This run uses the ASAP7 PDK with modified .lib files. The gates' delay, capacitance and power values were changed, so the results differ from those of the original ASAP7. The other PDK files (.lef, .gds, wire RC) are unchanged.

===== config.mk =====
export PLATFORM = asap7
export DESIGN_NAME = led_mover
export DESIGN_NICKNAME = d
export VERILOG_FILES = /design/src/rtl/blink_move_pkg.sv /design/src/rtl/led_mover.sv
export SDC_FILE = /design/constraint.sdc
export NUM_CORES = 1
export LEC_CHECK = 0
export BUFFER_PORTS_ARGS = -buffer_cell BUFx2_ASAP7_75t_R
export CORE_UTILIZATION = 35
export CORNER = TC
export CTS_CLUSTER_SIZE = 14
export DETAILED_ROUTE_END_ITERATION = 8
export PLACE_DENSITY = 0.54
export SLEW_MARGIN = 40
export SYNTH_ARGS = -nofsm -noshare
export SYNTH_HDL_FRONTEND = slang
export SYNTH_SLANG_ARGS = --single-unit
export TC_NLDM_LIB_FILES = /design/modified/asap7sc7p5t_AO_RVT_TT_nldm_211120.lib /design/modified/asap7sc7p5t_INVBUF_RVT_TT_nldm_220122.lib /design/modified/asap7sc7p5t_OA_RVT_TT_nldm_211120.lib /design/modified/asap7sc7p5t_SIMPLE_RVT_TT_nldm_211120.lib /design/modified/asap7sc7p5t_SEQ_RVT_TT_nldm_220123.lib

===== constraint.sdc =====
# times in ps, capacitances in fF
create_clock -name clk -period 280 [get_ports clk]
set_input_delay 0 -clock clk [delete_from_list [all_inputs] [get_ports clk]]
set_output_delay 0 -clock clk [all_outputs]
set_load 2 [all_outputs]

===== src/rtl/blink_move_pkg.sv =====
// Shared encodings for the BlinkAndMove LED stage: mode select codes,
// FSM state type and the default LED count.
package blink_move_pkg;

  localparam int NB_LED_DEF = 4;

  localparam logic [1:0] MODE_ROT_L = 2'b00;
  localparam logic [1:0] MODE_ROT_R = 2'b01;
  localparam logic [1:0] MODE_PP    = 2'b10;
  localparam logic [1:0] MODE_BLINK = 2'b11;

  typedef enum logic [2:0] {
    S_ROT_L   = 3'd0,
    S_ROT_R   = 3'd1,
    S_PP_L    = 3'd2,
    S_PP_R    = 3'd3,
    S_BLK_ON  = 3'd4,
    S_BLK_OFF = 3'd5
  } state_t;

endpackage


===== src/rtl/led_mover.sv =====
// LED pattern mover: each qualified tick (i_enable & i_valid) advances the
// pattern by the selected mode; o_wrap pulses on wrap, bounce or blink cycle.
module led_mover
  import blink_move_pkg::*;
#(
  parameter int NB_LED  = NB_LED_DEF,
  parameter int NB_MODE = 2
) (
  input  logic               clk,
  input  logic               i_rst,
  input  logic               i_enable,
  input  logic               i_valid,
  input  logic [NB_MODE-1:0] i_mode,
  output logic [NB_LED-1:0]  o_led,
  output logic               o_dir,
  output logic               o_wrap
);

  localparam logic [NB_LED-1:0] LED_LSB = {{(NB_LED-1){1'b0}}, 1'b1};
  localparam logic [NB_LED-1:0] LED_MSB = {1'b1, {(NB_LED-1){1'b0}}};
  localparam logic [NB_LED-1:0] LED_ALL = {NB_LED{1'b1}};
  localparam logic [NB_LED-1:0] LED_OFF = {NB_LED{1'b0}};

  // Packed entry record: {state, dir, pattern}
  localparam int ENTRY_W = NB_LED + 4;

  logic [NB_LED-1:0]  led_reg, led_next;
  logic               dir_reg, dir_next;
  logic               wrap_reg, wrap_next;
  logic [NB_MODE-1:0] mode_reg, mode_next;
  state_t             state_reg, state_next;

  logic               step;
  logic               led_onehot;
  logic [NB_LED-1:0]  led_shl, led_shr, led_rol, led_ror;
  logic [ENTRY_W-1:0] entry_new, entry_cur;

  function automatic logic [ENTRY_W-1:0] entry_of(input logic [NB_MODE-1:0] m);
    logic [ENTRY_W-1:0] e;
    if (m == NB_MODE'(MODE_ROT_R))
      e = {S_ROT_R, 1'b1, LED_MSB};
    else if (m == NB_MODE'(MODE_PP))
      e = {S_PP_L, 1'b0, LED_LSB};
    else if (m == NB_MODE'(MODE_BLINK))
      e = {S_BLK_ON, 1'b0, LED_ALL};
    else
      e = {S_ROT_L, 1'b0, LED_LSB};
    return e;
  endfunction

  assign step       = i_enable & i_valid;
  assign led_onehot = (led_reg != LED_OFF) && ((led_reg & (led_reg - LED_LSB)) == LED_OFF);
  assign led_shl    = {led_reg[NB_LED-2:0], 1'b0};
  assign led_shr    = {1'b0, led_reg[NB_LED-1:1]};
  assign led_rol    = {led_reg[NB_LED-2:0], led_reg[NB_LED-1]};
  assign led_ror    = {led_reg[0], led_reg[NB_LED-1:1]};
  assign entry_new  = entry_of(i_mode);
  assign entry_cur  = entry_of(mode_reg);

  always_ff @(posedge clk) begin
    if (!i_rst) begin
      led_reg   <= LED_LSB;
      dir_reg   <= 1'b0;
      wrap_reg  <= 1'b0;
      mode_reg  <= NB_MODE'(MODE_ROT_L);
      state_reg <= S_ROT_L;
    end else begin
      led_reg   <= led_next;
      dir_reg   <= dir_next;
      wrap_reg  <= wrap_next;
      mode_reg  <= mode_next;
      state_reg <= state_next;
    end
  end

  always_comb begin
    led_next   = led_reg;
    dir_next   = dir_reg;
    wrap_next  = 1'b0;
    mode_next  = mode_reg;
    state_next = state_reg;

    if (step) begin
      if (i_mode != mode_reg) begin
        mode_next  = i_mode;
        state_next = state_t'(entry_new[ENTRY_W-1 -: 3]);
        dir_next   = entry_new[NB_LED];
        led_next   = entry_new[NB_LED-1:0];
      end else begin
        case (state_reg)
          S_ROT_L, S_ROT_R, S_PP_L, S_PP_R: begin
            if (!led_onehot) begin
              // Corrupted pattern: restart the current mode cleanly.
              state_next = state_t'(entry_cur[ENTRY_W-1 -: 3]);
              dir_next   = entry_cur[NB_LED];
              led_next   = entry_cur[NB_LED-1:0];
            end else begin
              case (state_reg)
                S_ROT_L: begin
                  led_next  = led_rol;
                  wrap_next = led_reg[NB_LED-1];
                end
                S_ROT_R: begin
                  led_next  = led_ror;
                  wrap_next = led_reg[0];
                end
                S_PP_L: begin
                  led_next = led_shl;
                  if (led_shl[NB_LED-1]) begin
                    state_next = S_PP_R;
                    dir_next   = 1'b1;
                    wrap_next  = 1'b1;
                  end
                end
                default: begin
                  led_next = led_shr;
                  if (led_shr[0]) begin
                    state_next = S_PP_L;
                    dir_next   = 1'b0;
                    wrap_next  = 1'b1;
                  end
                end
              endcase
            end
          end
          S_BLK_ON: begin
            led_next   = LED_OFF;
            state_next = S_BLK_OFF;
          end
          S_BLK_OFF: begin
            led_next   = LED_ALL;
            state_next = S_BLK_ON;
            wrap_next  = 1'b1;
          end
          default: begin
            state_next = state_t'(entry_cur[ENTRY_W-1 -: 3]);
            dir_next   = entry_cur[NB_LED];
            led_next   = entry_cur[NB_LED-1:0];
          end
        endcase
      end
    end
  end

  assign o_led  = led_reg;
  assign o_dir  = dir_reg;
  assign o_wrap = wrap_reg;

endmodule


===== asap7_excerpts/config.mk =====
# Excerpt of asap7/config.mk
# The design's config.mk overrides what is set with ?=.
export DONT_USE_CELLS          = *x1p*_ASAP7* *xp*_ASAP7*
export DONT_USE_CELLS          += SDF* ICG*
export MIN_ROUTING_LAYER       ?= M2
export MIN_CLK_ROUTING_LAYER   ?= M4
export MAX_ROUTING_LAYER       ?= M7

===== asap7_excerpts/tech.lef =====
# Excerpt of asap7/lef/asap7_tech_1x_201209.lef
LAYER M1
  TYPE ROUTING ;
  DIRECTION VERTICAL ;
  PITCH 0.036 ;
  WIDTH 0.018 ;
END M1
LAYER M2
  TYPE ROUTING ;
  DIRECTION HORIZONTAL ;
  WIDTH 0.018 ;
  PITCH 0.045 0.036 ;
END M2
LAYER M3
  TYPE ROUTING ;
  DIRECTION VERTICAL ;
  PITCH 0.036 ;
  WIDTH 0.018 ;
END M3
LAYER M4
  TYPE ROUTING ;
  DIRECTION HORIZONTAL ;
  PITCH 0.048 ;
  WIDTH 0.024 ;
END M4
LAYER M5
  TYPE ROUTING ;
  DIRECTION VERTICAL ;
  PITCH 0.048 ;
  WIDTH 0.024 ;
END M5
LAYER M6
  TYPE ROUTING ;
  DIRECTION HORIZONTAL ;
  PITCH 0.064 ;
  WIDTH 0.032 ;
END M6
LAYER M7
  TYPE ROUTING ;
  DIRECTION VERTICAL ;
  PITCH 0.064 ;
  WIDTH 0.032 ;
  TYPE ROUTING ;
  DIRECTION VERTICAL ;
END M7
# Excerpt of asap7/lef/asap7sc7p5t_28_R_1x_220121a.lef
SITE asap7sc7p5t
  CLASS CORE ;
  SIZE 0.054 BY 0.270 ;
END asap7sc7p5t

===== asap7_excerpts/setRC.tcl =====
# Excerpt of asap7/setRC.tcl
# Resistance in kohm and capacitance in fF, per um of wire. Final timing uses extracted values instead.
set_layer_rc -layer M2 -resistance 4.62311E-02 -capacitance 1.84542E-01
set_layer_rc -layer M3 -resistance 3.63251E-02 -capacitance 1.53955E-01
set_layer_rc -layer M4 -resistance 2.03083E-02 -capacitance 1.89434E-01
set_layer_rc -layer M5 -resistance 1.93005E-02 -capacitance 1.71593E-01
set_layer_rc -layer M6 -resistance 1.18619E-02 -capacitance 1.76146E-01
set_layer_rc -layer M7 -resistance 1.25311E-02 -capacitance 1.47030E-01
set_wire_rc -signal -resistance 3.23151E-02 -capacitance 1.73323E-01
set_wire_rc -clock -resistance 5.13971E-02 -capacitance 1.44549E-01

===== asap7_excerpts/modified/cells.lib =====
/* Modified .lib (not the original ASAP7 values) */
/* Excerpt of the modified library that the flow read. Cells: for some kinds of gate, the type with
   the most instances after synthesis of run 1. It also covers part of the worst setup path after
   synthesis of run 1. Delay tables are given for some arcs of that path, cut to the rows and
   columns near its slews and loads. Of an arc's conditions, only those that set its delay on the
   path are kept. Further tables are examples, with their first few index points only. All files
   have the units and conditions of the first. Other cells, attributes and tables are omitted. */
/* /design/modified/asap7sc7p5t_AO_RVT_TT_nldm_211120.lib (modified) */
library (asap7sc7p5t_AO_RVT_TT_nldm_211120) {
  delay_model : table_lookup;
  capacitive_load_unit (1,ff);
  leakage_power_unit : "1pW";
  time_unit : "1ps";
  voltage_unit : "1V";
  input_threshold_pct_fall : 50;
  input_threshold_pct_rise : 50;
  nom_voltage : 0.7;
  output_threshold_pct_fall : 50;
  output_threshold_pct_rise : 50;
  slew_lower_threshold_pct_fall : 10;
  slew_lower_threshold_pct_rise : 10;
  slew_upper_threshold_pct_fall : 90;
  slew_upper_threshold_pct_rise : 90;
  lu_table_template (delay_template_7x7_x1) {
    variable_1 : input_net_transition;
    variable_2 : total_output_net_capacitance;
  }
  power_lut_template (power_template_7x7_x1) {
    variable_1 : input_transition_time;
    variable_2 : total_output_net_capacitance;
  }
  cell (AO21x1_ASAP7_75t_R) {
    area : 0.08748;
    leakage_power () {
      value : 84.9331;
    }
    pin (Y) {
      direction : output;
      function : "(A1 * A2) + (B)";
      timing () {
        related_pin : "A1";
        timing_sense : positive_unate;
        timing_type : combinational;
        cell_rise (delay_template_7x7_x1) {
          index_1 ("5, 10");
          index_2 ("0.72, 1.44");
          values ( \
            "16.1554, 19.3262", \
            "17.2288, 20.3982" \
          );
        }
      }
      internal_power () {
        related_pin : "B";
        when : "(!A1 * !A2)";
        rise_power (power_template_7x7_x1) {
          index_1 ("5, 10");
          index_2 ("0.72, 1.44");
          values ( \
            "0.0798469, 0.0830495", \
            "0.0765605, 0.0795822" \
          );
        }
      }
    }
    pin (A1) {
      direction : input;
      capacitance : 0.567145;
      rise_capacitance : 0.567145;
      fall_capacitance : 0.558429;
    }
    pin (A2) {
      direction : input;
      capacitance : 0.58142;
      rise_capacitance : 0.58142;
      fall_capacitance : 0.581002;
    }
    pin (B) {
      direction : input;
      capacitance : 0.582152;
      rise_capacitance : 0.5758;
      fall_capacitance : 0.582152;
    }
  }
}
/* /design/modified/asap7sc7p5t_INVBUF_RVT_TT_nldm_220122.lib (modified) */
library (asap7sc7p5t_INVBUF_RVT_TT_nldm_211120) {
  lu_table_template (delay_template_7x7_x1) {
    variable_1 : input_net_transition;
    variable_2 : total_output_net_capacitance;
  }
  cell (BUFx2_ASAP7_75t_R) {
    area : 0.0729;
    leakage_power () {
      value : 125.512;
    }
    pin (Y) {
      direction : output;
      function : "A";
    }
    pin (A) {
      direction : input;
      capacitance : 0.384681;
      rise_capacitance : 0.384681;
      fall_capacitance : 0.384646;
    }
  }
  cell (BUFx6f_ASAP7_75t_R) {
    area : 0.1458;
    pin (Y) {
      direction : output;
      function : "A";
      timing () {
        related_pin : "A";
        timing_sense : positive_unate;
        timing_type : combinational;
        cell_rise (delay_template_7x7_x1) {
          index_1 ("10, 20");
          index_2 ("2.88, 5.76");
          values ( \
            "12.4791, 14.3157", \
            "14.9914, 16.8205" \
          );
        }
      }
    }
    pin (A) {
      direction : input;
      capacitance : 0.866066;
      rise_capacitance : 0.865217;
      fall_capacitance : 0.866066;
    }
  }
  cell (INVx1_ASAP7_75t_R) {
    area : 0.04374;
    leakage_power () {
      value : 34.788;
    }
    pin (Y) {
      direction : output;
      function : "!A";
      timing () {
        related_pin : "A";
        timing_sense : negative_unate;
        timing_type : combinational;
        cell_rise (delay_template_7x7_x1) {
          index_1 ("5, 10, 20");
          index_2 ("0.72, 1.44");
          values ( \
            "5.94015, 8.46348", \
            "7.48145, 9.98967", \
            "9.97015, 13.131" \
          );
        }
      }
    }
    pin (A) {
      direction : input;
      capacitance : 0.545537;
      rise_capacitance : 0.545537;
      fall_capacitance : 0.545289;
    }
  }
}
/* /design/modified/asap7sc7p5t_OA_RVT_TT_nldm_211120.lib (modified) */
library (asap7sc7p5t_OA_RVT_TT_nldm_211120) {
  lu_table_template (delay_template_7x7_x1) {
    variable_1 : input_net_transition;
    variable_2 : total_output_net_capacitance;
  }
  power_lut_template (power_template_7x7_x1) {
    variable_1 : input_transition_time;
    variable_2 : total_output_net_capacitance;
  }
  cell (OA211x2_ASAP7_75t_R) {
    area : 0.11664;
    leakage_power () {
      value : 109.328;
    }
    pin (Y) {
      direction : output;
      function : "(A1 * B * C) + (A2 * B * C)";
      timing () {
        related_pin : "A1";
        timing_sense : positive_unate;
        timing_type : combinational;
        cell_rise (delay_template_7x7_x1) {
          index_1 ("10, 20");
          index_2 ("1.44, 2.88");
          values ( \
            "26.0722, 30.0154", \
            "28.9836, 32.9127" \
          );
        }
      }
      internal_power () {
        related_pin : "C";
        when : "(!A1 * A2 * B)";
        rise_power (power_template_7x7_x1) {
          index_1 ("5, 10");
          index_2 ("1.44, 2.88");
          values ( \
            "0.156908, 0.162062", \
            "0.155264, 0.160534" \
          );
        }
      }
    }
    pin (A1) {
      direction : input;
      capacitance : 0.414878;
      rise_capacitance : 0.410655;
      fall_capacitance : 0.414878;
    }
    pin (A2) {
      direction : input;
      capacitance : 0.439372;
      rise_capacitance : 0.439153;
      fall_capacitance : 0.439372;
    }
    pin (B) {
      direction : input;
      capacitance : 0.33474;
      rise_capacitance : 0.33474;
      fall_capacitance : 0.329417;
    }
    pin (C) {
      direction : input;
      capacitance : 0.343786;
      rise_capacitance : 0.343786;
      fall_capacitance : 0.336478;
    }
  }
}
/* /design/modified/asap7sc7p5t_SIMPLE_RVT_TT_nldm_211120.lib (modified) */
library (asap7sc7p5t_SIMPLE_RVT_TT_nldm_211120) {
  lu_table_template (delay_template_7x7_x1) {
    variable_1 : input_net_transition;
    variable_2 : total_output_net_capacitance;
  }
  cell (AND2x2_ASAP7_75t_R) {
    area : 0.08748;
    leakage_power () {
      value : 161.769;
    }
    pin (Y) {
      direction : output;
      function : "(A * B)";
    }
    pin (A) {
      direction : input;
      capacitance : 0.372161;
      rise_capacitance : 0.372161;
      fall_capacitance : 0.361979;
    }
    pin (B) {
      direction : input;
      capacitance : 0.405268;
      rise_capacitance : 0.405039;
      fall_capacitance : 0.405268;
    }
  }
  cell (AND4x2_ASAP7_75t_R) {
    area : 0.11664;
    pin (Y) {
      direction : output;
      function : "(A * B * C * D)";
      timing () {
        related_pin : "B";
        timing_sense : positive_unate;
        timing_type : combinational;
        cell_rise (delay_template_7x7_x1) {
          index_1 ("10, 20, 40");
          index_2 ("1.44, 2.88, 5.76, 11.52");
          values ( \
            "35.0026, 39.681, 47.3029, 60.2126", \
            "37.1847, 41.8774, 49.4747, 62.3817", \
            "41.9147, 46.5953, 54.1277, 67.0247" \
          );
        }
      }
    }
    pin (A) {
      direction : input;
      capacitance : 0.457459;
      rise_capacitance : 0.456713;
      fall_capacitance : 0.457459;
    }
    pin (B) {
      direction : input;
      capacitance : 0.424389;
      rise_capacitance : 0.424389;
      fall_capacitance : 0.415971;
    }
    pin (C) {
      direction : input;
      capacitance : 0.422486;
      rise_capacitance : 0.422486;
      fall_capacitance : 0.413054;
    }
    pin (D) {
      direction : input;
      capacitance : 0.435678;
      rise_capacitance : 0.435678;
      fall_capacitance : 0.425909;
    }
  }
  cell (NAND2x1_ASAP7_75t_R) {
    area : 0.08748;
    leakage_power () {
      value : 79.3749;
    }
    pin (Y) {
      direction : output;
      function : "(!A) + (!B)";
      timing () {
        related_pin : "A";
        timing_sense : negative_unate;
        timing_type : combinational;
        cell_rise (delay_template_7x7_x1) {
          index_1 ("5, 10");
          index_2 ("0.72, 1.44");
          values ( \
            "12.8676, 16.5432", \
            "14.9947, 18.791" \
          );
        }
      }
    }
    pin (A) {
      direction : input;
      capacitance : 1.0892;
      rise_capacitance : 1.0892;
      fall_capacitance : 1.04937;
    }
    pin (B) {
      direction : input;
      capacitance : 1.08936;
      rise_capacitance : 1.08773;
      fall_capacitance : 1.08936;
    }
  }
  cell (NOR2x1_ASAP7_75t_R) {
    area : 0.08748;
    leakage_power () {
      value : 73.8565;
    }
    pin (Y) {
      direction : output;
      function : "(!A * !B)";
      timing () {
        related_pin : "A";
        timing_sense : negative_unate;
        timing_type : combinational;
        cell_rise (delay_template_7x7_x1) {
          index_1 ("5, 10, 20");
          index_2 ("0.72, 1.44");
          values ( \
            "8.45149, 11.0064", \
            "9.82071, 12.3957", \
            "11.9946, 14.86" \
          );
        }
      }
    }
    pin (A) {
      direction : input;
      capacitance : 0.991346;
      rise_capacitance : 0.954106;
      fall_capacitance : 0.991346;
    }
    pin (B) {
      direction : input;
      capacitance : 1.00701;
      rise_capacitance : 1.00701;
      fall_capacitance : 1.00456;
    }
  }
  cell (OR3x1_ASAP7_75t_R) {
    area : 0.08748;
    leakage_power () {
      value : 94.835;
    }
    pin (Y) {
      direction : output;
      function : "(A) + (B) + (C)";
      timing () {
        related_pin : "C";
        timing_sense : positive_unate;
        timing_type : combinational;
        cell_rise (delay_template_7x7_x1) {
          index_1 ("10, 20, 40");
          index_2 ("0.72, 1.44");
          values ( \
            "16.8146, 20.1169", \
            "20.1109, 23.3669", \
            "24.8272, 28.1263" \
          );
        }
      }
    }
    pin (A) {
      direction : input;
      capacitance : 0.532358;
      rise_capacitance : 0.532358;
      fall_capacitance : 0.530471;
    }
    pin (B) {
      direction : input;
      capacitance : 0.497756;
      rise_capacitance : 0.487569;
      fall_capacitance : 0.497756;
    }
    pin (C) {
      direction : input;
      capacitance : 0.498013;
      rise_capacitance : 0.486876;
      fall_capacitance : 0.498013;
    }
  }
  cell (XOR2x1_ASAP7_75t_R) {
    area : 0.17496;
    leakage_power () {
      value : 232.071;
    }
    pin (Y) {
      direction : output;
      function : "(A * !B) + (!A * B)";
    }
    pin (A) {
      direction : input;
      capacitance : 1.50381;
      rise_capacitance : 1.50381;
      fall_capacitance : 1.48775;
    }
    pin (B) {
      direction : input;
      capacitance : 1.50735;
      rise_capacitance : 1.50735;
      fall_capacitance : 1.46599;
    }
  }
  cell (XOR2x2_ASAP7_75t_R) {
    area : 0.16038;
    pin (Y) {
      direction : output;
      function : "(A * !B) + (!A * B)";
      timing () {
        related_pin : "B";
        timing_sense : negative_unate;
        timing_type : combinational;
        when : "A";
        cell_rise (delay_template_7x7_x1) {
          index_1 ("20, 40");
          index_2 ("1.44, 2.88");
          values ( \
            "44.1551, 48.5895", \
            "51.0304, 55.5418" \
          );
        }
      }
    }
    pin (A) {
      direction : input;
      capacitance : 0.911629;
      rise_capacitance : 0.830756;
      fall_capacitance : 0.911629;
    }
    pin (B) {
      direction : input;
      capacitance : 0.962311;
      rise_capacitance : 0.962311;
      fall_capacitance : 0.954694;
    }
  }
}
/* /design/modified/asap7sc7p5t_SEQ_RVT_TT_nldm_220123.lib (modified) */
library (asap7sc7p5t_SEQ_RVT_TT_nldm_220123) {
  lu_table_template (delay_template_7x7) {
    variable_1 : input_net_transition;
    variable_2 : total_output_net_capacitance;
  }
  power_lut_template (passive_power_template_7x1) {
    variable_1 : input_transition_time;
  }
  cell (DFFHQNx1_ASAP7_75t_R) {
    area : 0.2916;
    leakage_power () {
      value : 133.247;
    }
    pin (QN) {
      direction : output;
      function : "IQN";
      timing () {
        related_pin : "CLK";
        timing_sense : non_unate;
        timing_type : rising_edge;
        cell_fall (delay_template_7x7) {
          index_1 ("5, 10");
          index_2 ("0.72, 1.44, 2.88");
          values ( \
            "52.6599, 58.7298, 68.3761", \
            "54.6769, 60.7451, 70.3924" \
          );
        }
      }
    }
    pin (CLK) {
      direction : input;
      capacitance : 0.379789;
      rise_capacitance : 0.379574;
      fall_capacitance : 0.379789;
      internal_power () {
        when : "(!D * !QN)";
        fall_power (passive_power_template_7x1) {
          index_1 ("5, 10, 20");
          values ( \
            "0.367256, 0.365059, 0.361284" \
          );
        }
      }
    }
    pin (D) {
      direction : input;
      capacitance : 0.447058;
      rise_capacitance : 0.447058;
      fall_capacitance : 0.444565;
    }
    ff (IQN,IQNN) {
      clocked_on : "CLK";
      next_state : "!D";
    }
  }
}

# results with the modified .lib
* Word level (Yosys, flattened, before mapping)
Index checks and enable logic that the tools add are counted.
** Cells by class
- Reductions and logical operators :: 11
- $add $sub $neg :: 1
- Muxes and demuxes :: 27
- Equality and inequality tests :: 16
- Bitwise gates (word level) :: 4
** Operators by type and width (number)
- 8-bit 2-to-1 mux :: 6
- 4-bit one-hot mux with 3 select lines :: 2
- 3-bit 2-to-1 mux :: 4
- 5-bit != test (second input constant) :: 2
- 3-bit one-hot mux with 3 select lines :: 1
- 2-bit == test (second input constant) :: 4
- 4-bit 2-to-1 mux :: 2
- 1-bit 2-to-1 mux :: 7
- 3-bit by 2-bit == test with 1-bit output (second input constant) :: 2
- 3-bit == test (second input constant) :: 2
- 1-bit one-hot mux with 2 select lines :: 3
- 3-bit one-hot mux with 2 select lines :: 1
- 5-bit AND reduction :: 1
- 4-bit bitwise AND :: 1
- 2-bit by 1-bit == test with 1-bit output (second input constant) :: 2
- 4-bit zero test :: 1
- 4-bit != test (second input constant) :: 1
- 4-bit AND reduction :: 1
- 4-bit nonzero test :: 1
- 2-bit OR reduction :: 2
- 4-bit OR reduction :: 1
- 4-bit by 1-bit subtractor with 4-bit output (second input constant) :: 1
- 3-bit by 1-bit == test with 1-bit output (second input constant) :: 1
- 3-bit zero test :: 1
- other kinds (8) :: 9
** Word-level totals
- Logic and storage cells :: 64
- Input port bits :: 6
- Register bits after elaboration :: 11
- Output and inout port bits :: 6

* Logic depth before layout (Yosys ltp)
Gate-level depths: netlist of run 1.
- Depth after elaboration :: 7
- Depth in mapped cells :: 7
- Depth with buffers taken out :: 5

* Least setup slack after synthesis of run 1
OpenSTA, ideal clock, no wires.
- Kind :: register -> register
- From :: reg mode_reg[0]
- To :: reg state_reg[0]
- Path buffers :: 1
- Path slack :: 19.8 ps
- Required time :: 269.2 ps
- Arrival time :: 249.5 ps
- Library setup time :: 10.8 ps
- Clock period less this slack :: 260.2 ps
- Cell stages (with the launch flop) :: 7
- Path through :: DFFHQNx1 XOR2x2 AND2x2 AND4x2 OR3x1 OA211x2 BUFx6f
** Between the ends
- Word-level cells in the longest chain between the ends :: 6
- Elaborated cells on any way between the ends :: 12
- Classes of those cells :: eq/ne (6); mux (5); reduce/logical (1)
** RTL lines
- start: declaration :: line led_mover.sv:30 : logic [NB_MODE-1:0] mode_reg, mode_next;
- start signal: assignment :: line led_mover.sv:65 : mode_reg <= NB_MODE'(MODE_ROT_L);
- start signal: assignment :: line led_mover.sv:71 : mode_reg <= mode_next;
- 2-bit == test :: line led_mover.sv:42 : else if (m == NB_MODE'(MODE_PP))
- 8-bit 2-to-1 mux :: line led_mover.sv:42
- 8-bit 2-to-1 mux :: line led_mover.sv:40 : if (m == NB_MODE'(MODE_ROT_R))
- 3-bit 2-to-1 mux :: line led_mover.sv:92 : if (!led_onehot) begin
- 3-bit one-hot mux with 3 select lines :: line led_mover.sv:90 : case (state_reg)
- 3-bit 2-to-1 mux :: line led_mover.sv:84 : if (i_mode != mode_reg) begin
- end signal: assignment :: line led_mover.sv:72 : state_reg <= state_next;
- end: declaration :: line led_mover.sv:31 : state_t state_reg, state_next;
Parallel ways exist; a longest one is shown, timed or not.
A chain may end at the register's enable or synchronous reset.

* Worst setup path after layout of run 1
- From :: reg led_reg[3], in the netlist o_led[3]
- To :: reg state_reg[0]
** Between the ends
- Word-level cells in the longest chain between the ends :: 7
- Elaborated cells on any way between the ends :: 12
- Classes of those cells :: add/sub (1); eq/ne (3); mux (3); bitwise (1); reduce/logical (4)
** RTL lines
- start: declaration :: line led_mover.sv:27 : logic [NB_LED-1:0] led_reg, led_next;
- start signal: assignment :: line led_mover.sv:68 : led_reg <= led_next;
- 4-bit by 1-bit subtractor with 4-bit output :: line led_mover.sv:52 : assign led_onehot = (led_reg != LED_OFF) && ((led_reg & (led_reg - LED_LSB)) == LED_OFF);
- 4-bit bitwise AND :: line led_mover.sv:52
- 4-bit zero test :: line led_mover.sv:52
- 1-bit logical AND * :: line led_mover.sv:52
- 3-bit 2-to-1 mux :: line led_mover.sv:92
- 3-bit one-hot mux with 3 select lines :: line led_mover.sv:90
- 3-bit 2-to-1 mux :: line led_mover.sv:84
Every way passes the cells marked *; elsewhere a longest branch is shown, timed or not.

* Use of the excerpt's cells after synthesis of run 1
** Cells by type
- INVx1 :: number 14, area 0.612 µm²
- DFFHQNx1 :: number 11, area 3.208 µm²
- OA211x2 :: number 11, area 1.283 µm²
- AO21x1 :: number 10, area 0.875 µm²
- NAND2x1 :: number 9, area 0.787 µm²
- AND2x2 :: number 8, area 0.700 µm²
- OR3x1 :: number 8, area 0.700 µm²
- BUFx2 :: number 7, area 0.510 µm²
- NOR2x1 :: number 5, area 0.437 µm²
- BUFx6f :: number 4, area 0.583 µm²
- XOR2x1 :: number 3, area 0.525 µm²
- XOR2x2 :: number 1, area 0.160 µm²
- AND4x2 :: number 1, area 0.117 µm²
- other types (18) :: number 38, area 4.374 µm²
- total :: number 130, area 14.872 µm²

* Worst setup path after synthesis of run 1, arc by arc
OpenSTA, ideal clock, no wires.
** Start of the path
- Kind :: register -> register
- Launch clock arrival :: 0.0 ps
** Arcs
- DFFHQNx1 :: arc CLK to QN, edges rise to fall, slew at the input 0.0 ps, fanout 5, load 2.81 fF, cell delay 65.9 ps
- XOR2x2 :: arc B to Y, edges fall to rise, slew at the input 40.0 ps, fanout 2, load 1.46 fF, cell delay 51.1 ps
- AND2x2 :: arc A to Y, edges rise to rise, slew at the input 15.5 ps, fanout 8, load 4.45 fF, cell delay 28.9 ps
- AND4x2 :: arc B to Y, edges rise to rise, slew at the input 24.5 ps, fanout 5, load 3.61 fF, cell delay 44.9 ps
- OR3x1 :: arc C to Y, edges rise to rise, slew at the input 26.7 ps, fanout 2, load 0.88 fF, cell delay 22.4 ps
- OA211x2 :: arc A1 to Y, edges rise to rise, slew at the input 12.1 ps, fanout 1, load 0.87 fF, cell delay 25.1 ps
- BUFx6f :: arc A to Y, edges rise to rise, slew at the input 11.3 ps, fanout 1, load 0.45 fF, cell delay 11.3 ps
** End of the path
- Arrival time :: 249.5 ps
- Required time :: 269.2 ps
- Path slack :: 19.7 ps

# results with the modified .lib
==> impl_results.html, run 1 <==
<table>
<tr><th>Metric</th><th>Value</th></tr>
<tr><th colspan="2">Power</th></tr>
<tr><td>Power per standard cell area</td><td>7110 nW/µm²</td></tr>
<tr><td>Leakage Power</td><td>approximately 0.012 µW</td></tr>
<tr><td>Worst IR drop on VDD</td><td>around 1.5 mV</td></tr>
<tr><th colspan="2">Drt</th></tr>
<tr><td>Pre-antenna DRT Iters</td><td>2</td></tr>
<tr><td>Post-route DRC</td><td>0</td></tr>
<tr><td>Count of vias placed by the detailed router</td><td>1,246</td></tr>
<tr><td>WL final</td><td>around 320 µm</td></tr>
<tr><td>Count of nets left with antenna violations after detail routing</td><td>0</td></tr>
<tr><td>Per-cell via count in the routed design</td><td>around 6.5</td></tr>
<tr><td>Number of violations reported at the end of detailed-routing iteration 0</td><td>between 40 and 50</td></tr>
<tr><td>Routed WL per cell</td><td>between 1.5 and 2 µm</td></tr>
<tr><th colspan="2">Critical path</th></tr>
<tr><td>Crit path launch type</td><td>register</td></tr>
<tr><td>Data required, critical path</td><td>297 ps</td></tr>
<tr><td>Master of the slowest instance on the critical path</td><td>DFFHQNx1</td></tr>
<tr><td>Worst Setup End Kind</td><td>register</td></tr>
<tr><td>Top Family by Delay on Critical Path</td><td>flip-flops</td></tr>
<tr><td>Peak fanout along the critical path</td><td>8</td></tr>
<tr><td>Worst EP arrival</td><td>approximately 280 ps</td></tr>
<tr><td>Critical path class</td><td>reg -&gt; reg</td></tr>
<tr><td>Buffers plus inverters on the worst setup path</td><td>0</td></tr>
<tr><td>Chain of cells forming the critical path</td><td>XOR2x1, AO22x2, AND4x2, OR3x1, OA211x2</td></tr>
<tr><td>Largest stage delay on the critical path</td><td>a little under 80 ps</td></tr>
<tr><th colspan="2">Clock network</th></tr>
<tr><td>Buffers inserted during post-CTS setup optimization</td><td>0</td></tr>
<tr><td>CTS H-Tree Depth</td><td>1</td></tr>
<tr><td>Total CTS buffers</td><td>3</td></tr>
<tr><td>Clk buf depth</td><td>2</td></tr>
<tr><td>Clock insertion delay at the later pin of the skew report</td><td>between 20 and 30 ps</td></tr>
<tr><td>Clock Pin Slew Worst Setup and Hold Paths</td><td>15 ps</td></tr>
<tr><td>Number of sinks driven by the clock tree</td><td>11</td></tr>
<tr><td>TritonCTS clock tree</td><td>done</td></tr>
<tr><td>Clock Root Buffer</td><td>BUFx2</td></tr>
<tr><th colspan="2">Place</th></tr>
<tr><td>Last weighted congestion value of the routability-driven placer</td><td>a little under 0.5</td></tr>
<tr><td>Instance area after placement</td><td>16.9 µm²</td></tr>
<tr><td>IO buf count</td><td>11</td></tr>
<tr><td>Post-detail-place hpwl</td><td>~240 µm</td></tr>
<tr><th colspan="2">STA</th></tr>
<tr><td>Max-slew violation count</td><td>0</td></tr>
<tr><td>Count of final hold-check violations</td><td>0</td></tr>
<tr><td>Final worst-path cycle share</td><td>about 90%</td></tr>
<tr><td>Setup repair after global routing missed its margin</td><td>no</td></tr>
<tr><td>Slew margin rel.</td><td>between 60% and 70%</td></tr>
<tr><td>Fin Hold WS</td><td>around 5.6 ps</td></tr>
<tr><td>Actual transition at the worst max-transition pin</td><td>111 ps</td></tr>
<tr><td>Aggregate negative setup slack</td><td>0 ps</td></tr>
<tr><td>Achievable frequency</td><td>3850 MHz</td></tr>
<tr><td>Final worst clock skew</td><td>a little under 2 ps</td></tr>
<tr><td>Final critical-path required period</td><td>roughly 260 ps</td></tr>
<tr><td>Setup violation total in the final timing report</td><td>0</td></tr>
<tr><th colspan="2">Floorplanning</th></tr>
<tr><td>Boundary pin count</td><td>12</td></tr>
<tr><td>Area of the die</td><td>slightly above 70 µm²</td></tr>
<tr><td>Chip height</td><td>8.52 µm</td></tr>
<tr><td>Horiz. Die Dim</td><td>8.52 µm</td></tr>
<tr><td>Initial standard-cell utilization of the core</td><td>between 30% and 40%</td></tr>
<tr><td>CORE AREA</td><td>roughly 40 µm²</td></tr>
<tr><td>Core Rows</td><td>23</td></tr>
<tr><th colspan="2">Cells and area</th></tr>
<tr><td>Final nets</td><td>~150</td></tr>
<tr><td>Diodes inserted</td><td>0</td></tr>
<tr><td>Area growth from synthesis to final layout</td><td>16.0%</td></tr>
<tr><td>Ratio of cells with drive above 1 in the final layout</td><td>a little over two fifths</td></tr>
<tr><td>Flip-flop count of the largest register after layout</td><td>4</td></tr>
<tr><td>Design area</td><td>17.2 µm²</td></tr>
<tr><th colspan="2">Run status</th></tr>
<tr><td>Result of the run</td><td>complete, no violations</td></tr>
<tr><th colspan="2">Global route</th></tr>
<tr><td>Global-route wire length before repair</td><td>~530 µm</td></tr>
<tr><td>Global route overflow</td><td>0</td></tr>
<tr><td>Pin count of the biggest net entering global routing</td><td>16</td></tr>
<tr><td>Total track usage</td><td>around 5.9%</td></tr>
<tr><td>Number of global-route vias before repair</td><td>1,147</td></tr>
<tr><th colspan="2">Synthesis</th></tr>
<tr><td>Sequential area share after synthesis</td><td>a little over a fifth</td></tr>
<tr><td>Average cell area after synthesis</td><td>~0.11 µm²</td></tr>
<tr><td>Netlist area before placement</td><td>around 15 µm²</td></tr>
<tr><td>Asr flop ratio synth</td><td>0%</td></tr>
<tr><td>Most instantiated flip-flop cell in the synthesis netlist</td><td>DFFHQNx1</td></tr>
<tr><td>Synth Instances</td><td>130</td></tr>
<tr><td>Number of distinct library cell variants in the gate-level netlist after synthesis</td><td>31</td></tr>
<tr><td>Synthesized netlist net count</td><td>approximately 140</td></tr>
<tr><td>Yosys warning total</td><td>1</td></tr>
<tr><td>Register bit total from synthesis</td><td>11</td></tr>
<tr><th colspan="2">Job</th></tr>
<tr><td>Max-capacitance violation count</td><td>0</td></tr>
<tr><th colspan="2">Min path</th></tr>
<tr><td>Class of the worst hold path</td><td>in -&gt; reg</td></tr>
</table>
[synth_stat cells (3+ instances only)]
master | number | area, µm²
OA21x2 | 11 | 1.12
BUFx2 | 7 | 0.510
AO21x1 | 10 | 0.875
AND2x2 | 8 | 0.700
OR3x1 | 8 | 0.700
NAND2x1 | 9 | 0.787
NOR2x1 | 5 | 0.437
INVx1 | 14 | 0.612
BUFx6f | 4 | 0.583
XOR2x1 | 3 | 0.525
OA211x2 | 11 | 1.28
AND3x1 | 5 | 0.437
DFFHQNx1 | 11 | 3.21
[stage by stage]
stage	setup slack, ps	total power, µW	util, %	cells
2_1_floorplan	19.8	83.8	-	130
3_3_place_gp	21.7	94.4	42.0	187
3_5_place_dp	15.8	94.0	42.0	187
4_1_cts	21.0	122	42.9	192
5_1_grt	13.7	128	42.9	192
6_report	20.3	123	42.9	192
[per-layer routing]
layer | up-vias | routed length [µm] | GRT usage (%)
M2 | 654 | 116 | 14.2
M1 | 490 | - | -
M6 | 0 | 0 | 0
M5 | 0 | 4 | 1.50
M4 | 9 | 34 | 1.61
M7 | - | 0 | 0
M3 | 93 | 160 | 11.4
[power breakdown]
group          switching [µW]  leakage [µW]  internal, µW
Combinational            31.2        0.0107          27.4
Clock                    13.9      0.000251          14.3
Sequential               2.92       0.00142          32.9
Total                    48.0        0.0124          74.5
[cell usage in the layout (no fill, tap or decap)]
master | netlist | routed
NAND3x1 | 1 | 1
AND4x2 | 1 | 1
BUFx2 | 7 | 16
OA211x2 | 11 | 11
OA22x2 | 1 | 1
OAI22x1 | 1 | 1
AOI22x1 | 1 | 1
AO22x2 | 1 | 1
AO221x1 | 2 | 2
AND3x1 | 5 | 5
AND4x1 | 2 | 2
AOI21x1 | 2 | 2
AND2x2 | 8 | 8
AOI211x1 | 2 | 2
NAND2x1 | 9 | 9
XOR2x1 | 3 | 3
AO33x2 | 1 | 1
OR3x1 | 8 | 8
AO21x1 | 10 | 10
XOR2x2 | 1 | 1
OR2x2 | 1 | 1
NOR2x1 | 5 | 5
OAI21x1 | 1 | 1
OA21x2 | 11 | 11
AO32x1 | 2 | 2
INVx1 | 14 | 14
DFFHQNx1 | 11 | 11
AND5x1 | 1 | 1
BUFx3 | 1 | 12
OR4x1 | 2 | 2
[path summary, 6_finish.rpt]
check / depth (start not counted) / start / slack [ps] / to
hold / removal: 3 / i_rst / 6 / state_reg[1]
hold reg to reg: 2 / o_dir / 74 / o_dir
setup / recovery: 5 / o_led[3] / 20 / state_reg[0]
setup reg to reg: 5 / o_led[3] / 20 / state_reg[0]
[layout make-up]
class                           instances  area (µm²)
Clock buffer                            4       0.292
Multi-Input combinational cell         93        9.87
Fill cell                             216        23.0
Inverter                               14       0.612
Tap cell                               46        1.34
Sequential cell                        11        3.21
Timing Repair Buffer                   24        1.92
[kinds of logic (layout without fill, tap and decap cells)]
group                  Yosys count  in the layout  share of synthesized area (%)
AND/OR/NAND/NOR                 43             43                           26.6
flip-flops                      11             11                           21.6
XOR/XNOR                         4              4                           4.61
AO/OA/AOI/OAI                   46             46                           35.2
buffers and inverters           26             42                           12.1
[tightest hold or removal path, delay by kind of cell]
kind / cells / cell delay, ps
buffers and inverters: 2 / 32
AOI/OAI and AO/OA: 1 / 19
[what timing repair did]
| item | 4_1_cts | 5_1_grt |
|---|---|---|
| hold buffers | 1 | 0 |
| hold endpoints to repair | 2 | 0 |
| gates resized for setup | 0 | 0 |
(Power assumes the default switching activity.)
==> run 2: changes to the inputs <==
ABC_AREA = 1   (was unset)
SKIP_CTS_REPAIR_TIMING = 1   (was unset)
# results with the modified .lib
==> impl_results.html, run 2 <==
<table>
<tr><th>Metric</th><th>Value</th></tr>
<tr><th colspan="2">Clock network</th></tr>
<tr><td>Number of sinks driven by the clock tree</td><td>11 (unchanged)</td></tr>
<tr><td>Total CTS buffers</td><td>3 (unchanged)</td></tr>
<tr><td>Clock insertion delay at the later pin of the skew report</td><td>28 ps (about the same)</td></tr>
<tr><td>Clock Pin Slew Worst Setup and Hold Paths</td><td>14 ps (about the same)</td></tr>
<tr><td>CTS H-Tree Depth</td><td>1 (unchanged)</td></tr>
<tr><td>Clock Root Buffer</td><td>BUFx2</td></tr>
<tr><td>Clk buf depth</td><td>2 (unchanged)</td></tr>
<tr><td>TritonCTS clock tree</td><td>done</td></tr>
<tr><th colspan="2">Floorplanning</th></tr>
<tr><td>Area of the die</td><td>81.3 µm² (+12%)</td></tr>
<tr><td>Boundary pin count</td><td>12 (unchanged)</td></tr>
<tr><td>Core Rows</td><td>25 (+8.7%)</td></tr>
<tr><td>CORE AREA</td><td>47.0 µm² (+17%)</td></tr>
<tr><td>Initial standard-cell utilization of the core</td><td>36.6% (-0.34 points)</td></tr>
<tr><td>Chip height</td><td>9.01 µm (+5.8%)</td></tr>
<tr><td>Horiz. Die Dim</td><td>9.01 µm (+5.8%)</td></tr>
<tr><th colspan="2">Power</th></tr>
<tr><td>Overall Power</td><td>133 µW (+8.5%)</td></tr>
<tr><td>Worst IR drop on VDD</td><td>1.23 mV (-18%)</td></tr>
<tr><td>Power per standard cell area</td><td>6700 nW/µm² (-5.6%)</td></tr>
<tr><td>Leakage Power</td><td>0.0133 µW (+7.2%)</td></tr>
<tr><th colspan="2">Critical path</th></tr>
<tr><td>Data required, critical path</td><td>296 ps (about the same)</td></tr>
<tr><td>Critical path's most frequent cell</td><td>NOR2x2</td></tr>
<tr><td>Chain of cells forming the critical path</td><td>BUFx3, INVx2, OAI22x1, OAI21x1, NOR2x2, INVx4, OAI21x1, AOI21x1, INVx2, NOR2x2, NOR2x2</td></tr>
<tr><td>Largest stage delay on the critical path</td><td>68 ps (-10 ps)</td></tr>
<tr><td>Critical path class</td><td>reg -&gt; reg</td></tr>
<tr><td>R2R depth</td><td>11 (+6)</td></tr>
<tr><td>Peak fanout along the critical path</td><td>8 (unchanged)</td></tr>
<tr><td>Worst EP arrival</td><td>273 ps (-4 ps)</td></tr>
<tr><td>Crit path launch type</td><td>register</td></tr>
<tr><td>Master of the slowest instance on the critical path</td><td>DFFHQNx1</td></tr>
<tr><td>Worst Setup End Kind</td><td>register</td></tr>
<tr><th colspan="2">STA</th></tr>
<tr><td>Final worst clock skew</td><td>1.51 ps (-0.433 ps)</td></tr>
<tr><td>Setup violation total in the final timing report</td><td>0 (unchanged)</td></tr>
<tr><td>Achievable frequency</td><td>3890 MHz (+1.1%)</td></tr>
<tr><td>Actual transition at the worst max-transition pin</td><td>51.6 ps (-59.6 ps)</td></tr>
<tr><td>Final critical-path required period</td><td>257 ps (-2.93 ps)</td></tr>
<tr><td>Max-slew violation count</td><td>0 (unchanged)</td></tr>
<tr><td>Slew margin rel.</td><td>83.9% (+19 points)</td></tr>
<tr><td>Count of final hold-check violations</td><td>0 (unchanged)</td></tr>
<tr><td>Final worst-path cycle share</td><td>91.7% (-1.0 points)</td></tr>
<tr><td>Aggregate negative setup slack</td><td>0 ps (unchanged)</td></tr>
<tr><td>Setup repair after global routing missed its margin</td><td>no</td></tr>
<tr><th colspan="2">Cells and area</th></tr>
<tr><td>Final nets</td><td>183 (+20%)</td></tr>
<tr><td>Ratio of cells with drive above 1 in the final layout</td><td>33.0% (-11 points)</td></tr>
<tr><td>Area growth from synthesis to final layout</td><td>15.2%</td></tr>
<tr><td>Most common cell after layout, fill and taps aside</td><td>INVx1</td></tr>
<tr><td>Leading cell types in the layout, fill and taps excluded</td><td>22 x INVx1, 20 x NOR2x1, 17 x BUFx2</td></tr>
<tr><td>Flip-flop count of the largest register after layout</td><td>4 (unchanged)</td></tr>
<tr><td>Diodes inserted</td><td>0 (unchanged)</td></tr>
<tr><th colspan="2">Drt</th></tr>
<tr><td>Wire length on M3</td><td>161 µm (+0.63%)</td></tr>
<tr><td>Count of nets left with antenna violations after detail routing</td><td>0 (unchanged)</td></tr>
<tr><td>Pre-antenna DRT Iters</td><td>4 (+2)</td></tr>
<tr><td>WL final</td><td>320 µm (+1.6%)</td></tr>
<tr><td>Routed length on M4</td><td>27 µm (-21%)</td></tr>
<tr><td>WL M2</td><td>126 µm (+8.6%)</td></tr>
<tr><td>Number of violations reported at the end of detailed-routing iteration 0</td><td>10 (-78%)</td></tr>
<tr><td>Post-route DRC</td><td>0 (unchanged)</td></tr>
<tr><td>Count of vias placed by the detailed router</td><td>1,297 (+4.1%)</td></tr>
<tr><td>Routed WL per cell</td><td>1.42 µm (-14%)</td></tr>
<tr><td>Per-cell via count in the routed design</td><td>5.74 (-12%)</td></tr>
<tr><th colspan="2">Synthesis</th></tr>
<tr><td>Share of the synthesized area in the top cell type</td><td>18.6% (-2.9 points)</td></tr>
<tr><td>Leading cell type by number of instances after synthesis</td><td>INVx1</td></tr>
<tr><td>Most instantiated flip-flop cell in the synthesis netlist</td><td>DFFHQNx1</td></tr>
<tr><td>Cell taking the most area after synthesis</td><td>DFFHQNx1</td></tr>
<tr><td>Average cell area after synthesis</td><td>0.110 µm² (-3.5%)</td></tr>
<tr><td>Number of distinct library cell variants in the gate-level netlist after synthesis</td><td>28 (-9.7%)</td></tr>
<tr><td>Synth Instances</td><td>156 (+20%)</td></tr>
<tr><td>Register bit total from synthesis</td><td>11 (unchanged)</td></tr>
<tr><td>Sequential area share after synthesis</td><td>18.6% (-2.9 points)</td></tr>
<tr><td>Yosys warning total</td><td>1 (unchanged)</td></tr>
<tr><td>Netlist area before placement</td><td>17.2 µm² (+16%)</td></tr>
<tr><td>Top post-synthesis cells by count</td><td>22 x INVx1, 20 x NOR2x1, 15 x AO21x1</td></tr>
<tr><td>Top cells by area, synth</td><td>DFFHQNx1 19%, NOR2x1 10%, AOI21x1 9.5%, OAI21x1 9.5%, AO21x1 7.6%</td></tr>
<tr><td>Synthesized netlist net count</td><td>162 (+19%)</td></tr>
<tr><td>Asr flop ratio synth</td><td>0% (unchanged)</td></tr>
<tr><th colspan="2">Place</th></tr>
<tr><td>Last weighted congestion value of the routability-driven placer</td><td>0.524 (+5.8%)</td></tr>
<tr><td>Post-detail-place hpwl</td><td>276 µm (+15%)</td></tr>
<tr><td>IO buf count</td><td>11 (unchanged)</td></tr>
<tr><th colspan="2">Global route</th></tr>
<tr><td>Global route overflow</td><td>0 (unchanged)</td></tr>
<tr><td>Pin count of the biggest net entering global routing</td><td>9 (-7)</td></tr>
<tr><td>Global-route wire length before repair</td><td>543 µm (+2.6%)</td></tr>
<tr><td>Total track usage</td><td>5.42% (-0.51 points)</td></tr>
<tr><td>Number of global-route vias before repair</td><td>1,239 (+8.0%)</td></tr>
<tr><th colspan="2">Run status</th></tr>
<tr><td>Result of the run</td><td>complete, no violations</td></tr>
<tr><th colspan="2">Min path</th></tr>
<tr><td>Worst Hold Depth</td><td>4 (+1)</td></tr>
<tr><td>Class of the worst hold path</td><td>in -&gt; reg</td></tr>
<tr><th colspan="2">Job</th></tr>
<tr><td>Max-capacitance violation count</td><td>0 (unchanged)</td></tr>
</table>
[run 2: area by class of cell]
cell class	count	area, µm²
multi-input cells	106	11.3
flip-flops and latches	11	3.21
clock buffers	4	0.292
fillers	267	27.2
well taps	50	1.46
repair buffers	25	2.00
inverters	30	1.55
[run 2: worst paths after layout]
path | start | end | slack, ps
max reg2reg | o_led[2] | state_reg[1] | 23
max | o_led[2] | state_reg[1] | 23
min | i_rst | state_reg[0] | 3
min reg2reg | o_dir | o_dir | 68
[run 2: metrics by stage]
stage | worst slack (ps) | std cells | hold WS (ps) | util, % | cell area (µm²)
2_1_floorplan | 1.25 | 156 | 5.45 | - | 17.2
3_3_place_gp | 25.0 | 220 | 23.8 | 41.2 | 19.4
3_5_place_dp | 20.7 | 220 | 23.4 | 41.2 | 19.4
4_1_cts | 23.1 | 224 | -10.2 | 41.9 | 19.7
5_1_grt | 13.9 | 226 | 2.10 | 42.2 | 19.8
6_report | 23.2 | 226 | 3.00 | 42.2 | 19.8
[run 2: power breakdown]
part | internal, µW | total (µW) | switching, µW
clock network | 14.2 | 27.5 | 13.3
registers | 32.5 | 34.0 | 1.48
logic | 25.6 | 71.4 | 45.9
[run 2: worst max-delay path: cells and delay by family (launching register included)]
kind                   cells  cell delay [ps]
AOI/OAI and AO/OA          4               73
DFF                        1               68
and+or+nand+nor            3               40
buffers and inverters      4               59
[run 2: cell families after synthesis]
family          after synthesis  share of synthesized area [%]
simple gates                 48                           27.9
buf+inv                      39                           15.6
xor+xnor                      3                           2.88
compound gates               55                           35.1
flops                        11                           18.6
[run 2: per-layer routing]
layer  share of wire [%]  track usage (%)  vias to the layer above
M7                     0                0                        -
M6                     0                0                        0
M5                   1.6             1.47                        0
M4                   8.4             1.82                        6
M3                    50             11.0                       51
M2                    39             12.0                      699
M1                     -                -                      541
